<file path="config.mk">
export PLATFORM = ihp-sg13g2
export DESIGN_NAME = program_loader_flat
export DESIGN_NICKNAME = d
export VERILOG_FILES = /design/src/rtl/program_loader_if.sv /design/src/rtl/program_loader.sv /design/src/flat_wrapper.sv
export SDC_FILE = /design/constraint.sdc
export NUM_CORES = 1
export LEC_CHECK = 0
export BUFFER_PORTS_ARGS = -buffer_cell sg13g2_buf_2
export CAP_MARGIN = 20
export CORE_ASPECT_RATIO = 1.1
export CORE_UTILIZATION = 59
export DETAILED_ROUTE_END_ITERATION = 8
export PLACE_DENSITY = 0.88
export SLEW_MARGIN = 0
export SYNTH_ARGS = -nofsm -noshare
export SYNTH_HDL_FRONTEND = slang
export SYNTH_SLANG_ARGS = --single-unit
</file>
<file path="constraint.sdc">
create_clock -name clk -period 2 [get_ports clk]
set_input_delay 0.4 -clock clk [delete_from_list [all_inputs] [get_ports clk]]
set_output_delay 0.4 -clock clk [all_outputs]
set_load 0.05 [all_outputs]
</file>
<file path="src/rtl/program_loader_if.sv">
// Byte stream (sender -> loader) and instruction-memory write bus (loader -> memory).
// Each interface has a master modport for the driving side and a slave modport for the receiving side.
interface byte_stream_if;
    logic       rx_valid;
    logic [7:0] rx_data;
    logic       rx_ready;

    modport master (output rx_valid, output rx_data, input  rx_ready);
    modport slave  (input  rx_valid, input  rx_data, output rx_ready);
endinterface

interface mem_wr_if #(parameter int ADDR_W = 8);
    logic              wr_en;
    logic [ADDR_W-1:0] wr_addr;
    logic [15:0]       wr_data;

    modport master (output wr_en, output wr_addr, output wr_data);
    modport slave  (input  wr_en, input  wr_addr, input  wr_data);
endinterface

</file>
<file path="src/rtl/program_loader.sv">
// Boot loader: framed bytes -> big-endian 16-bit words written from address 0, write one cycle after the LO byte.
// Accepts one byte per cycle in IDLE..CSUM; rx_ready drops in DONE/ERROR until restart.
module program_loader #(
    parameter int         ADDR_W = 8,
    parameter logic [7:0] SYNC   = 8'hA5
) (
    input  logic          clk,
    input  logic          rst_n,
    byte_stream_if.slave  rx,
    mem_wr_if.master      wr,
    input  logic          restart,
    output logic          cpu_run,
    output logic          busy,
    output logic          error
);

    typedef enum logic [2:0] {
        S_IDLE,
        S_LEN,
        S_HI,
        S_LO,
        S_CSUM,
        S_DONE,
        S_ERROR
    } state_t;

    localparam int MAX_WORDS = 1 << ADDR_W;

    state_t            state_q, state_nxt;
    logic [7:0]        cnt_q;
    logic [7:0]        word_cnt_q;
    logic [7:0]        sum_q;
    logic [15:0]       data_q;
    logic [ADDR_W-1:0] addr_q;
    logic              wr_en_q;
    logic              rdy_q;
    logic              busy_q;
    logic              run_q;
    logic              err_q;

    logic accept;
    logic last_word;
    logic len_bad;

    assign accept    = rx.rx_valid & rdy_q;
    assign last_word = (word_cnt_q == (cnt_q - 8'd1));
    assign len_bad   = (rx.rx_data == 8'd0) || (32'(rx.rx_data) > 32'(MAX_WORDS));

    always_ff @(posedge clk or negedge rst_n) begin
        if (!rst_n) begin
            state_q <= S_IDLE;
        end else begin
            state_q <= state_nxt;
        end
    end

    always_comb begin
        state_nxt = state_q;
        unique case (state_q)
            S_IDLE:  if (accept && rx.rx_data == SYNC) state_nxt = S_LEN;
            S_LEN:   if (accept) state_nxt = len_bad ? S_ERROR : S_HI;
            S_HI:    if (accept) state_nxt = S_LO;
            S_LO:    if (accept) state_nxt = last_word ? S_CSUM : S_HI;
            S_CSUM:  if (accept) state_nxt = (rx.rx_data == sum_q) ? S_DONE : S_ERROR;
            S_DONE:  if (restart) state_nxt = S_IDLE;
            S_ERROR: if (restart) state_nxt = S_IDLE;
            default: state_nxt = S_IDLE;
        endcase
    end

    // Datapath and registered status outputs; status is decoded from the next state
    // so every flag changes on the same edge as the state it describes.
    always_ff @(posedge clk or negedge rst_n) begin
        if (!rst_n) begin
            cnt_q      <= 8'd0;
            word_cnt_q <= 8'd0;
            sum_q      <= 8'd0;
            data_q     <= 16'd0;
            addr_q     <= '0;
            wr_en_q    <= 1'b0;
            rdy_q      <= 1'b1;
            busy_q     <= 1'b0;
            run_q      <= 1'b0;
            err_q      <= 1'b0;
        end else begin
            wr_en_q <= 1'b0;
            if (wr_en_q) begin
                addr_q <= addr_q + ADDR_W'(1);
            end
            if (accept) begin
                unique case (state_q)
                    S_LEN: begin
                        cnt_q      <= rx.rx_data;
                        sum_q      <= rx.rx_data;
                        word_cnt_q <= 8'd0;
                        addr_q     <= '0;
                    end
                    S_HI: begin
                        data_q[15:8] <= rx.rx_data;
                        sum_q        <= sum_q + rx.rx_data;
                    end
                    S_LO: begin
                        data_q[7:0] <= rx.rx_data;
                        sum_q       <= sum_q + rx.rx_data;
                        wr_en_q     <= 1'b1;
                        word_cnt_q  <= word_cnt_q + 8'd1;
                    end
                    default: begin
                    end
                endcase
            end
            rdy_q  <= !(state_nxt == S_DONE || state_nxt == S_ERROR);
            busy_q <= (state_nxt == S_LEN) || (state_nxt == S_HI) ||
                      (state_nxt == S_LO)  || (state_nxt == S_CSUM);
            run_q  <= (state_nxt == S_DONE);
            err_q  <= (state_nxt == S_ERROR);
        end
    end

    assign rx.rx_ready = rdy_q;
    assign wr.wr_en    = wr_en_q;
    assign wr.wr_addr  = addr_q;
    assign wr.wr_data  = data_q;
    assign cpu_run     = run_q;
    assign busy        = busy_q;
    assign error       = err_q;

endmodule
</file>
<file path="src/flat_wrapper.sv">
// flat-port wrapper written by rule: the top's interface ports become plain ports
module program_loader_flat 
#(
    parameter int         ADDR_W = 8,
    parameter logic [7:0] SYNC   = 8'hA5
)
  (clk, rst_n, restart, cpu_run, busy, error, rx_rx_valid, rx_rx_data, rx_rx_ready, wr_wr_en, wr_wr_addr, wr_wr_data);
  byte_stream_if rx_i ();
  mem_wr_if #(.ADDR_W(ADDR_W)) wr_i ();
  input  logic clk;
  input  logic rst_n;
  input  logic restart;
  output logic cpu_run;
  output logic busy;
  output logic error;
  input wire logic [$bits(rx_i.rx_valid)-1:0] rx_rx_valid;
  input wire logic [$bits(rx_i.rx_data)-1:0] rx_rx_data;
  output wire logic [$bits(rx_i.rx_ready)-1:0] rx_rx_ready;
  output wire logic [$bits(wr_i.wr_en)-1:0] wr_wr_en;
  output wire logic [$bits(wr_i.wr_addr)-1:0] wr_wr_addr;
  output wire logic [$bits(wr_i.wr_data)-1:0] wr_wr_data;
  assign rx_i.rx_valid = rx_rx_valid;
  assign rx_i.rx_data = rx_rx_data;
  assign rx_rx_ready = rx_i.rx_ready;
  assign wr_wr_en = wr_i.wr_en;
  assign wr_wr_addr = wr_i.wr_addr;
  assign wr_wr_data = wr_i.wr_data;
  program_loader #(.ADDR_W(ADDR_W), .SYNC(SYNC)) u_core (.clk(clk), .rst_n(rst_n), .rx(rx_i), .wr(wr_i), .restart(restart), .cpu_run(cpu_run), .busy(busy), .error(error));
endmodule
</file>
* Word-level counts from Yosys, hierarchy flattened *
Index checks and enable logic that the tools add are counted.

word-level totals
  register bits after elaboration = 56
  bits of input ports = 12
  output and inout port bits = 29

operators by class
  add/subtract/negate cells = 4
  eq/ne operators = 15
  mux-type cells = 17
  bitwise operators = 1
  reductions and logical operators = 17

operators by type and width
  kind                                                  number
  case mux 8 bit (2 select lines)                       2
  2-to-1 mux 3 bit                                      8
  2-to-1 mux 8 bit                                      3
  equality test 3 bit (second input constant)           6
  case mux 3 bit (6 select lines)                       1
  adder 8 x 1 -> 8 bit (second input constant)          2
  equality test 8 bit                                   2
  equality test 3 x 2 -> 1 bit (second input constant)  4
  AND reduction 2 bit                                   5
  adder 8 bit                                           1
  equality test 8 bit (second input constant)           1
  logical NOT 8 bit                                     1
  subtractor 8 x 1 -> 8 bit (second input constant)     1
  equality test 3 x 1 -> 1 bit (second input constant)  2
  logical OR 1 bit                                      4
  nonzero test 2 bit                                    2
  OR reduction 2 bit                                    2
  logical NOT 3 bit                                     1
  2-to-1 mux 1 bit                                      2
  2-to-1 mux 2 bit                                      1
  bitwise AND 1 bit                                     1
  logical AND 1 bit                                     1
  logical NOT 1 bit                                     1

* Logic depth before layout (Yosys ltp) *
Gate-level depths: netlist of the first run.

  depth after elaboration = 9
  gate-level depth with buffers = 9

* Least setup slack after synthesis of the first run *
No wires, ideal clock.

  path type = input port to flip-flop
  from = input rx_rx_data[0]
  to = register u_core.sum_q[6]
  setup time = 0.119 ns
  arrival = 1.385 ns
  data required time = 1.881 ns
  slack = 0.497 ns
  cell stages on the path = 8
  path buffers = 1
  path through = buf_4 a21o_1 and3_1 a221oi_1 o21ai_1 a21oi_2 mux2_1 a21o_1

on the way
  word-level cells in the longest chain between the ends = 2

ends and longest elaborated chain
  item                             line                                          RTL
  start, declared                  flat_wrapper.sv:17                            input wire logic [$bits(rx_i.rx_data)-1:0] rx_rx_data;
  adder 8 bit                      program_loader.sv:100, program_loader.sv:104
  case mux 8 bit (2 select lines)  program_loader.sv:91                          unique case (state_q)
  end signal, assigned             program_loader.sv:94                          sum_q <= rx.rx_data;
  end signal, assigned             program_loader.sv:100                         sum_q <= sum_q + rx.rx_data;
  end signal, assigned             program_loader.sv:104                         sum_q <= sum_q + rx.rx_data;
  end, declared                    program_loader.sv:32                          logic [7:0] sum_q;

No other way between the ends.
A chain may end at the register's enable or synchronous reset.

* Worst setup path in the final report of the first run *
  from = register u_core.rdy_q (netlist: u_core.rx.rx_ready)
  to = register u_core.sum_q[4]

on the way
  word-level cells in the longest chain between the ends = 2

ends and longest elaborated chain
  item                                  line                   RTL
  start, declared                       program_loader.sv:36   logic rdy_q;
  start signal, assigned                program_loader.sv:112  rdy_q <= !(state_nxt == S_DONE || state_nxt == S_ERROR);
  bitwise AND 1 bit                     program_loader.sv:45   assign accept = rx.rx_valid & rdy_q;
  AND reduction 2 bit (no source line)  -

No other way between the ends.

==> results by group, run 1 <==
Place
  • HPWL after DPL: 7.83 mm
  • Count of input and output buffers: 40
  • Post-Place Cell Area: 6290 sq um
  • Routability congestion estimate: 0.481
  • Post-placement setup slack: 0.288 ns

Synth
  • Main combinational cell family by area after synthesis: simple AND/OR/NAND/NOR gates
  • Count of yosys warnings during synthesis: 1
  • Compound-Gate Fraction of Synth Area: 12.4%
  • Synth Cell Area: 5880 sq um
  • Distinct cells, synth: 33
  • Share of the yosys chip area belonging to registers: 46.7%
  • Mux share of post-synthesis cell area: 9.57%
  • Mean post-synth cell area: 16.6 sq um
  • Xor and xnor fraction of the mapped netlist area: 5.68%
  • Post-synth net total: 366
  • Instance count of the mapped netlist: 354
  • Flip-flop and latch count after synthesis: 56
  • Post-synthesis simple-gate area fraction: 20.1%

Global routing
  • Initial antenna violation count: 0
  • Via count of the first global-routing pass: 2674
  • GR Util All Layers: 7.82%
  • Remaining global-route overflow: 0
  • Pin count of the biggest net entering global routing: 9
  • Global-route wire length before repair: 16.4 mm

Clocking
  • H-Tree Depth: 3
  • Number of gates given a new drive strength after cts: 0
  • Number of hold buffers added after cts: 0
  • Clock input transition at the sequential cells of the worst setup and hold paths: 0.05 ns
  • Sinks on the clock net: 56
  • Buffer levels on the longest clock path: 2
  • Clock tree from TritonCTS: done
  • Later-pin clock latency in the skew report: 0.23 ns
  • Root cell of the clock tree: sg13g2_buf_4
  • Post-CTS setup repair buffer count: 0
  • Number of buffers added by the clock tree synthesis step: 9

Routing
  • DRC violations left: 0
  • Wire per inst: 24.1 um
  • Number of vias in the routed layout: 2722
  • Length of the first detailed-routing pass in iterations: 4
  • Post-detailed-route count of antenna-violating nets: 0
  • DRC violation total after the first TritonRoute iteration: 262
  • Total detailed-routing wirelength: 10.1 mm
  • Average via count per standard cell: 6.51

Die
  • Number of I/O pins: 41
  • Overall die area: 18200 sq um
  • Number of well taps: 0
  • Horizontal extent of the die: 130 um
  • Core ar.: 9650 sq um
  • DIE HEIGHT: 140 um
  • Row count: 27
  • Effective utilization at floorplan: 60.9%

Critical path
  • Biggest cell delay along the critical path: 0.44 ns
  • FF-to-FF path depth: 8
  • CP endpoint kind: flop
  • Largest fanout on the critical path: 6
  • Req. time, crit path: 2.10 ns
  • Endpoint of the worst-slack reg-to-reg timing path: u_core.sum_q[4]
  • Critical path class: reg -> reg
  • Arrival time at the worst endpoint: 1.63 ns
  • Cell type of the slowest stage on the worst timing path: sg13g2_nor3_1
  • Worst-path cell chain: inv_1 -> nand2_1 -> nor3_1 -> buf_1 -> nand2_1 -> mux2_1 -> inv_1 -> a221oi_1
  • Critical R2R Launch: u_core.rx.rx_ready
  • Kind of start point of the critical path: flop
  • Flop-to-flop setup slack: 0.47 ns

STA
  • Final-layout setup total negative slack: 0 ns
  • Upper clock frequency limit: 655 MHz
  • Max-fanout violation count: 0
  • Worst max-slew margin expressed relative to the limit: 81.4%
  • Final Cycle Share: 76.3%
  • Setup-failing EPs final: 0
  • Number of pins exceeding their max-slew limit in the final report: 0
  • Slew at the pin with the worst max-slew slack: 0.467 ns
  • Worst Clk Skew: 0.00470 ns
  • Final min period: 1.53 ns
  • Slack of the critical path: 0.474 ns
  • Number of failing hold endpoints at the final stage: 0
  • Setup repair after global routing missed its margin: false

Hold path
  • Worst min-delay path category: reg -> reg
  • Hold_sp: u_core.wr.wr_data[6]
  • Hold Crit Endpoint: u_core.wr.wr_data[6]
  • Cells on Worst Hold Path: 1

Run status
  • Run status: finished, final reports clean

Power and ir drop
  • IR Drop Worst-Case VDD: 5.91 mV
  • Power per unit of standard cell area: 710 nW/um^2
  • Static Leakage: 0.235 uW

Layout
  • Synth-to-layout area growth: 9.20%
  • Post-route cell area: 6420 sq um
  • Fraction of final layout cells with drive strength greater than 1: 12.9%
  • Filler cell count in the final layout: 485
  • Final antenna diode count: 0
  • Number of nets in the finished design: 432

Run
  • Max-cap violations: 0
worst max-delay path by stage:
stage                             from         endpoint  cells past startpoint
CTS                 u_core.rx.rx_ready  u_core.sum_q[4]                      8
global placement           rx_rx_valid  u_core.sum_q[4]                      8
global route        u_core.rx.rx_ready  u_core.sum_q[4]                      8
finish              u_core.rx.rx_ready  u_core.sum_q[4]                      8
detailed placement         rx_rx_valid  u_core.sum_q[4]                      8
floorplan                rx_rx_data[0]  u_core.sum_q[6]                      8
metrics by stage:
| stage | utilization, % | power [uW] | cells | hold slack (ns) |
|---|---|---|---|---|
| final | 66.5 | 4560 | 418 | 0.319 |
| after global routing | 66.5 | 4810 | 418 | 0.333 |
| after CTS | 66.5 | 4570 | 418 | 0.324 |
| after detailed placement | 65.1 | 4180 | 409 | 0.309 |
| after global placement | 65.1 | 4120 | 409 | 0.309 |
| after floorplan | - | 3760 | 354 | 0.297 |
metal layers:
metal   wire length (um)  track usage [%]  up-vias
Metal5                 0                0        -
Metal4               448            0.131        0
Metal2              5540             21.5     1238
Metal1                 -                -     1405
Metal3              4080             11.1       79
worst max-delay path: cells and delay by family, from the launching register on:
kind	cells	cell delay (ns)
and+or+nand+nor	3	0.70
buffers and inverters	3	0.33
DFF	1	0.19
muxes	1	0.12
AOI/OAI and AO/OA	1	0.06
power breakdown:
group	switching, uW	internal [uW]
clock	221	166
combinational	1050	739
sequential	263	2120
cells by family after synthesis:
kind of cell	Yosys count
mux	31
xor+xnor	23
simple gates	132
compound gates	71
flops	56
buf+inv	41
sequential cells by signal (all words and copies together) (netlist names), 3 cells and up:
register           flops
u_core.sum_q           8
u_core.word_cnt_q      8
u_core.state_q         3
u_core.wr.wr_addr      8
u_core.wr.wr_data     16
u_core.cnt_q           8
synthesized netlist by cell type:
master / instances / area, sq um
sg13g2_buf_2: 5 / 45.4
sg13g2_and4_1: 1 / 14.5
sg13g2_or3_1: 4 / 50.8
sg13g2_o21ai_1: 33 / 299
sg13g2_nor3_2: 1 / 16.3
sg13g2_a21oi_1: 15 / 136
sg13g2_a22oi_1: 8 / 86.8
sg13g2_nand2b_1: 5 / 45.4
sg13g2_mux2_1: 31 / 562
sg13g2_nor4_1: 6 / 65.3
sg13g2_buf_1: 11 / 79.8
sg13g2_nand3b_1: 3 / 38.1
sg13g2_or2_1: 2 / 18.1
sg13g2_inv_1: 20 / 109
sg13g2_nand2_1: 19 / 138
sg13g2_nand3_1: 10 / 90.7
sg13g2_a221oi_1: 8 / 116
sg13g2_dfrbpq_1: 56 / 2740
sg13g2_and2_1: 5 / 45.4
sg13g2_nor2_1: 37 / 269
sg13g2_or2_2: 1 / 10.9
sg13g2_nor2b_1: 14 / 127
sg13g2_a21o_1: 6 / 76.2
sg13g2_xor2_1: 14 / 203
sg13g2_nor3_1: 16 / 145
sg13g2_or4_1: 1 / 14.5
sg13g2_buf_4: 3 / 43.5
sg13g2_nand4_1: 2 / 21.8
sg13g2_and3_1: 4 / 50.8
sg13g2_a21oi_2: 1 / 14.5
sg13g2_xnor2_1: 9 / 131
sg13g2_buf_8: 2 / 47.2
sg13g2_nor4_2: 1 / 21.8
placed cells by master, fill, tap and decap left out, types with 10 or more instances in the layout:
cell type,instances
sg13g2_dfrbpq_1,56
sg13g2_buf_2,41
sg13g2_nor2_1,37
sg13g2_buf_1,35
sg13g2_o21ai_1,33
sg13g2_mux2_1,31
sg13g2_inv_1,20
sg13g2_nand2_1,19
sg13g2_nor3_1,16
sg13g2_a21oi_1,15
sg13g2_nor2b_1,14
sg13g2_xor2_1,14
sg13g2_nand3_1,10
layout make-up:
type | instances | area, sq um | share of cell area, %
clock buffers | 9 | 131 | 2.04
multi-input cells | 257 | 2810 | 43.8
inverters | 20 | 109 | 1.70
repair buffers | 76 | 626 | 9.75
flip-flops and latches | 56 | 2740 | 42.7
No activity file was read; power rests on OpenSTA's default activity.
==> run 2, diff against run 1 <==
ABC_AREA = 1   (was unset)
CORE_UTILIZATION = 57   (was 59)
PLACE_DENSITY = 0.87   (was 0.88)
clock period = 1.6 ns   (was 2 ns; I/O delays follow)
==> run 2 against run 1 <==
Effect of this change:
- first-iteration DRC count down 29%
- clock power is 25% higher
- clock skew up 0.0028 ns
- die area decreased by 7.2%
- area after synthesis decreased by 13%
==> results by group, run 2 <==
STA
  • Setup-failing EPs final: 0 (unchanged)
  • Worst Clk Skew: 0.00746 ns (+0.00275 ns)
  • Worst max-slew margin expressed relative to the limit: 86.0% (+4.7 points)
  • Final min period: 1.46 ns (-0.0660 ns)
  • Final-layout setup total negative slack: 0 ns (unchanged)
  • Final Cycle Share: 91.2% (+15 points)
  • Max-fanout violation count: 0 (unchanged)
  • Number of pins exceeding their max-slew limit in the final report: 0 (unchanged)
  • Upper clock frequency limit: 685 MHz (+4.5%)
  • Slew at the pin with the worst max-slew slack: 0.351 ns (-0.117 ns)
  • Number of failing hold endpoints at the final stage: 0 (unchanged)
  • Setup repair after global routing missed its margin: false

Die
  • Core ar.: 8480 sq um (-12%)
  • Overall die area: 16900 sq um (-7.2%)
  • Number of I/O pins: 41 (unchanged)
  • Effective utilization at floorplan: 60.4% (-0.45 points)
  • Horizontal extent of the die: 125 um (-3.6%)
  • Number of well taps: 0 (unchanged)
  • Row count: 25 (-7.4%)
  • DIE HEIGHT: 134 um (-3.7%)

Critical path
  • Cell type of the slowest stage on the worst timing path: sg13g2_dfrbpq_1
  • Kind of start point of the critical path: flop
  • Worst Path Buf+Inv: 0 (-3)
  • Critical R2R Launch: u_core.cnt_q[1]
  • Largest fanout on the critical path: 3 (-3)
  • FF-to-FF path depth: 12 (+4)
  • Arrival time at the worst endpoint: 1.58 ns (-0.05 ns)
  • Cell family with the largest share of critical-path delay: simple AND/OR/NAND/NOR gates
  • CP endpoint kind: flop
  • Critical path class: reg -> reg
  • Cell count along the critical path: 12 (+4)
  • End point of the critical path: u_core.busy
  • Worst setup startpoint: u_core.cnt_q[1]
  • Most numerous cell on the critical path: sg13g2_nand2_1
  • Flop-to-flop setup slack: 0.14 ns (-0.33 ns)
  • Req. time, crit path: 1.72 ns (-0.38 ns)
  • Worst-path cell chain: nor2_2 -> nand2_2 -> nor2_2 -> nand2b_1 -> nand2_1 -> o21ai_1 -> nor2_1 -> nand3_1 -> o21ai_1 -> xor2_1 -> nand2_1 -> nand2_1
  • Endpoint of the worst-slack reg-to-reg timing path: u_core.busy
  • Biggest cell delay along the critical path: 0.22 ns (-0.22 ns)

Place
  • HPWL after DPL: 7.31 mm (-6.7%)
  • Post-Place Cell Area: 5600 sq um (-11%)
  • Routability congestion estimate: 0.484 (+0.62%)
  • Count of input and output buffers: 40 (unchanged)

Synth
  • Commonest register cell after synthesis: sg13g2_dfrbpq_1
  • Share of the yosys chip area belonging to registers: 53.5% (+6.8 points)
  • Synth Cell Area: 5130 sq um (-13%)
  • Main combinational cell family by area after synthesis: simple AND/OR/NAND/NOR gates
  • Xor and xnor fraction of the mapped netlist area: 6.23% (+0.55 points)
  • Dominant cell by count in the synthesized netlist: sg13g2_nand2_1
  • Compound-Gate Fraction of Synth Area: 11.0% (-1.4 points)
  • Most frequent cells after synthesis: sg13g2_nand2_1, sg13g2_dfrbpq_1, sg13g2_inv_1, sg13g2_nor2_1, sg13g2_o21ai_1
  • Fraction of synthesized cell area taken by the top area cell type: 53.5% (+6.8 points)
  • Instance count of the mapped netlist: 341 (-3.7%)
  • Mux share of post-synthesis cell area: 0% (-9.6 points)
  • Synth area leader: sg13g2_dfrbpq_1
  • Count of yosys warnings during synthesis: 1 (unchanged)
  • Distinct cells, synth: 24 (-27%)
  • Ranking of synthesized cells by area: sg13g2_dfrbpq_1, sg13g2_nand2_1, sg13g2_nor2_1
  • Mean post-synth cell area: 15.0 sq um (-9.4%)
  • Post-synthesis simple-gate area fraction: 22.7% (+2.6 points)
  • Post-synth net total: 353 (-3.6%)
  • Flip-flop and latch count after synthesis: 56 (unchanged)

Global routing
  • GR Util All Layers: 7.96% (+0.14 points)
  • Via count of the first global-routing pass: 2382 (-11%)
  • Initial antenna violation count: 0 (unchanged)
  • Global-route wire length before repair: 14.8 mm (-10%)
  • Remaining global-route overflow: 0 (unchanged)
  • Pin count of the biggest net entering global routing: 9 (unchanged)

Run
  • Max-cap violations: 0 (unchanged)

Routing
  • Total detailed-routing wirelength: 9.28 mm (-7.9%)
  • DRC violation total after the first TritonRoute iteration: 187 (-29%)
  • Number of vias in the routed layout: 2462 (-9.6%)
  • DRC violations left: 0 (unchanged)
  • Length of the first detailed-routing pass in iterations: 4 (unchanged)
  • Wire per inst: 22.7 um (-5.7%)
  • Post-detailed-route count of antenna-violating nets: 0 (unchanged)
  • Average via count per standard cell: 6.03 (-7.3%)

Clocking
  • H-Tree Depth: 3 (unchanged)
  • Clock input transition at the sequential cells of the worst setup and hold paths: 0.05 ns (about the same)
  • Number of hold buffers added after cts: 0 (unchanged)
  • Sinks on the clock net: 56 (unchanged)
  • Later-pin clock latency in the skew report: 0.23 ns (about the same)
  • Clock tree from TritonCTS: done
  • Buffer levels on the longest clock path: 2 (unchanged)
  • Number of buffers added by the clock tree synthesis step: 9 (unchanged)
  • Root cell of the clock tree: sg13g2_buf_4

Power and ir drop
  • Static Leakage: 0.199 uW (-15%)
  • IR Drop Worst-Case VDD: 6.17 mV (+4.6%)
  • Power per unit of standard cell area: 930 nW/um^2 (+31%)

Layout
  • Flip-flop count of the largest register after layout: 16 (unchanged)
  • Sequential Area: 2740 sq um (unchanged)
  • Final antenna diode count: 0 (unchanged)
  • Post-route cell area: 5750 sq um (-10%)
  • Area used by multi-input combinational logic: 2050 sq um (-27%)
  • Number of nets in the finished design: 422 (-2.3%)
  • Most common library cell in the layout ignoring fill and taps: sg13g2_nand2_1
  • Synth-to-layout area growth: 12.2%
  • Commonest cells after routing, fill and taps aside: sg13g2_nand2_1, sg13g2_dfrbpq_1, sg13g2_inv_1
  • Fraction of final layout cells with drive strength greater than 1: 14.2% (+1.3 points)
  • Filler cell count in the final layout: 428 (-12%)

Hold path
  • Worst min-delay path category: reg -> reg

Run status
  • Run status: finished, final reports clean
-- run 2: changes by cell type after synthesis, sizes merged, moves of 5 or more --
cell and change:
nor2 +7, nor2b -10, nand2 +42, buf -16, a221oi -8, a21o -5
nor3 -6, a21oi +9, and2 -5, mux2 -31, inv +32
-- run 2: what timing repair did --
action | CTS | global route
setup endpoints to repair | 0 | 1
resized for setup | 0 | 2
setup buffers | 0 | 2
-- run 2: area by class of cell --
| type | count | share of cell area [%] |
|---|---|---|
| repair buffers | 63 | 9.21 |
| clock buffers | 9 | 2.27 |
| multi-input cells | 228 | 35.7 |
| flip-flops and latches | 56 | 47.7 |
| inverters | 52 | 5.11 |
-- run 2: cell families after synthesis --
| kind of cell | Yosys count |
|---|---|
| simple gates | 145 |
| xor+xnor | 22 |
| flops | 56 |
| compound gates | 61 |
| buf+inv | 57 |
-- run 2: worst min-delay path by stage --
| stage | start | end | slack (ns) | cells after the start |
|---|---|---|---|---|
| 2_1_floorplan | u_core.cnt_q[7] | u_core.cnt_q[7] | 0.28 | 2 |
| 4_1_cts | rx_rx_data[0] | u_core.cnt_q[0] | 0.29 | 3 |
| 6_report | u_core.wr.wr_data[9] | u_core.wr.wr_data[9] | 0.30 | 2 |
| 3_5_place_dp | u_core.wr.wr_data[9] | u_core.wr.wr_data[9] | 0.28 | 2 |
| 3_3_place_gp | u_core.wr.wr_data[14] | u_core.wr.wr_data[14] | 0.28 | 2 |
| 5_1_grt | rx_rx_data[0] | u_core.cnt_q[0] | 0.28 | 3 |
-- run 2: power breakdown --
part | internal, uW | switching [uW]
logic | 657 | 1250
registers | 2680 | 267
clock network | 207 | 276
total | 3550 | 1800
-- run 2: through the flow --
step	cells	utilization (%)	hold WS, ns	setup slack, ns	total power [uW]
detailed placement	397	66.0	0.280	0.0476	4860
CTS	406	67.6	0.293	0.136	5350
floorplan	341	-	0.276	0.260	4310
global route	408	67.8	0.283	0.00645	5620
global placement	397	66.0	0.281	0.0775	4790
finish	408	67.8	0.295	0.140	5350
-- run 2: worst reg2reg max path, stage by stage (launching register included) --
cell and delay (ns):
sg13g2_dfrbpq_1 0.22, sg13g2_nor2_2 0.09, sg13g2_nand2_2 0.08, sg13g2_nor2_2 0.08, sg13g2_nand2b_1 0.09, sg13g2_nand2_1 0.06
sg13g2_o21ai_1 0.07, sg13g2_nor2_1 0.06, sg13g2_nand3_1 0.13, sg13g2_o21ai_1 0.19, sg13g2_xor2_1 0.15, sg13g2_nand2_1 0.08
sg13g2_nand2_1 0.04
-- run 2: routing by layer --
metal | vias up | global-route usage [%] | wire, um
Metal5 | - | 0 | 1
Metal1 | 1273 | - | -
Metal2 | 1105 | 21.6 | 5220
Metal3 | 82 | 11.2 | 3600
Metal4 | 2 | 0.601 | 452
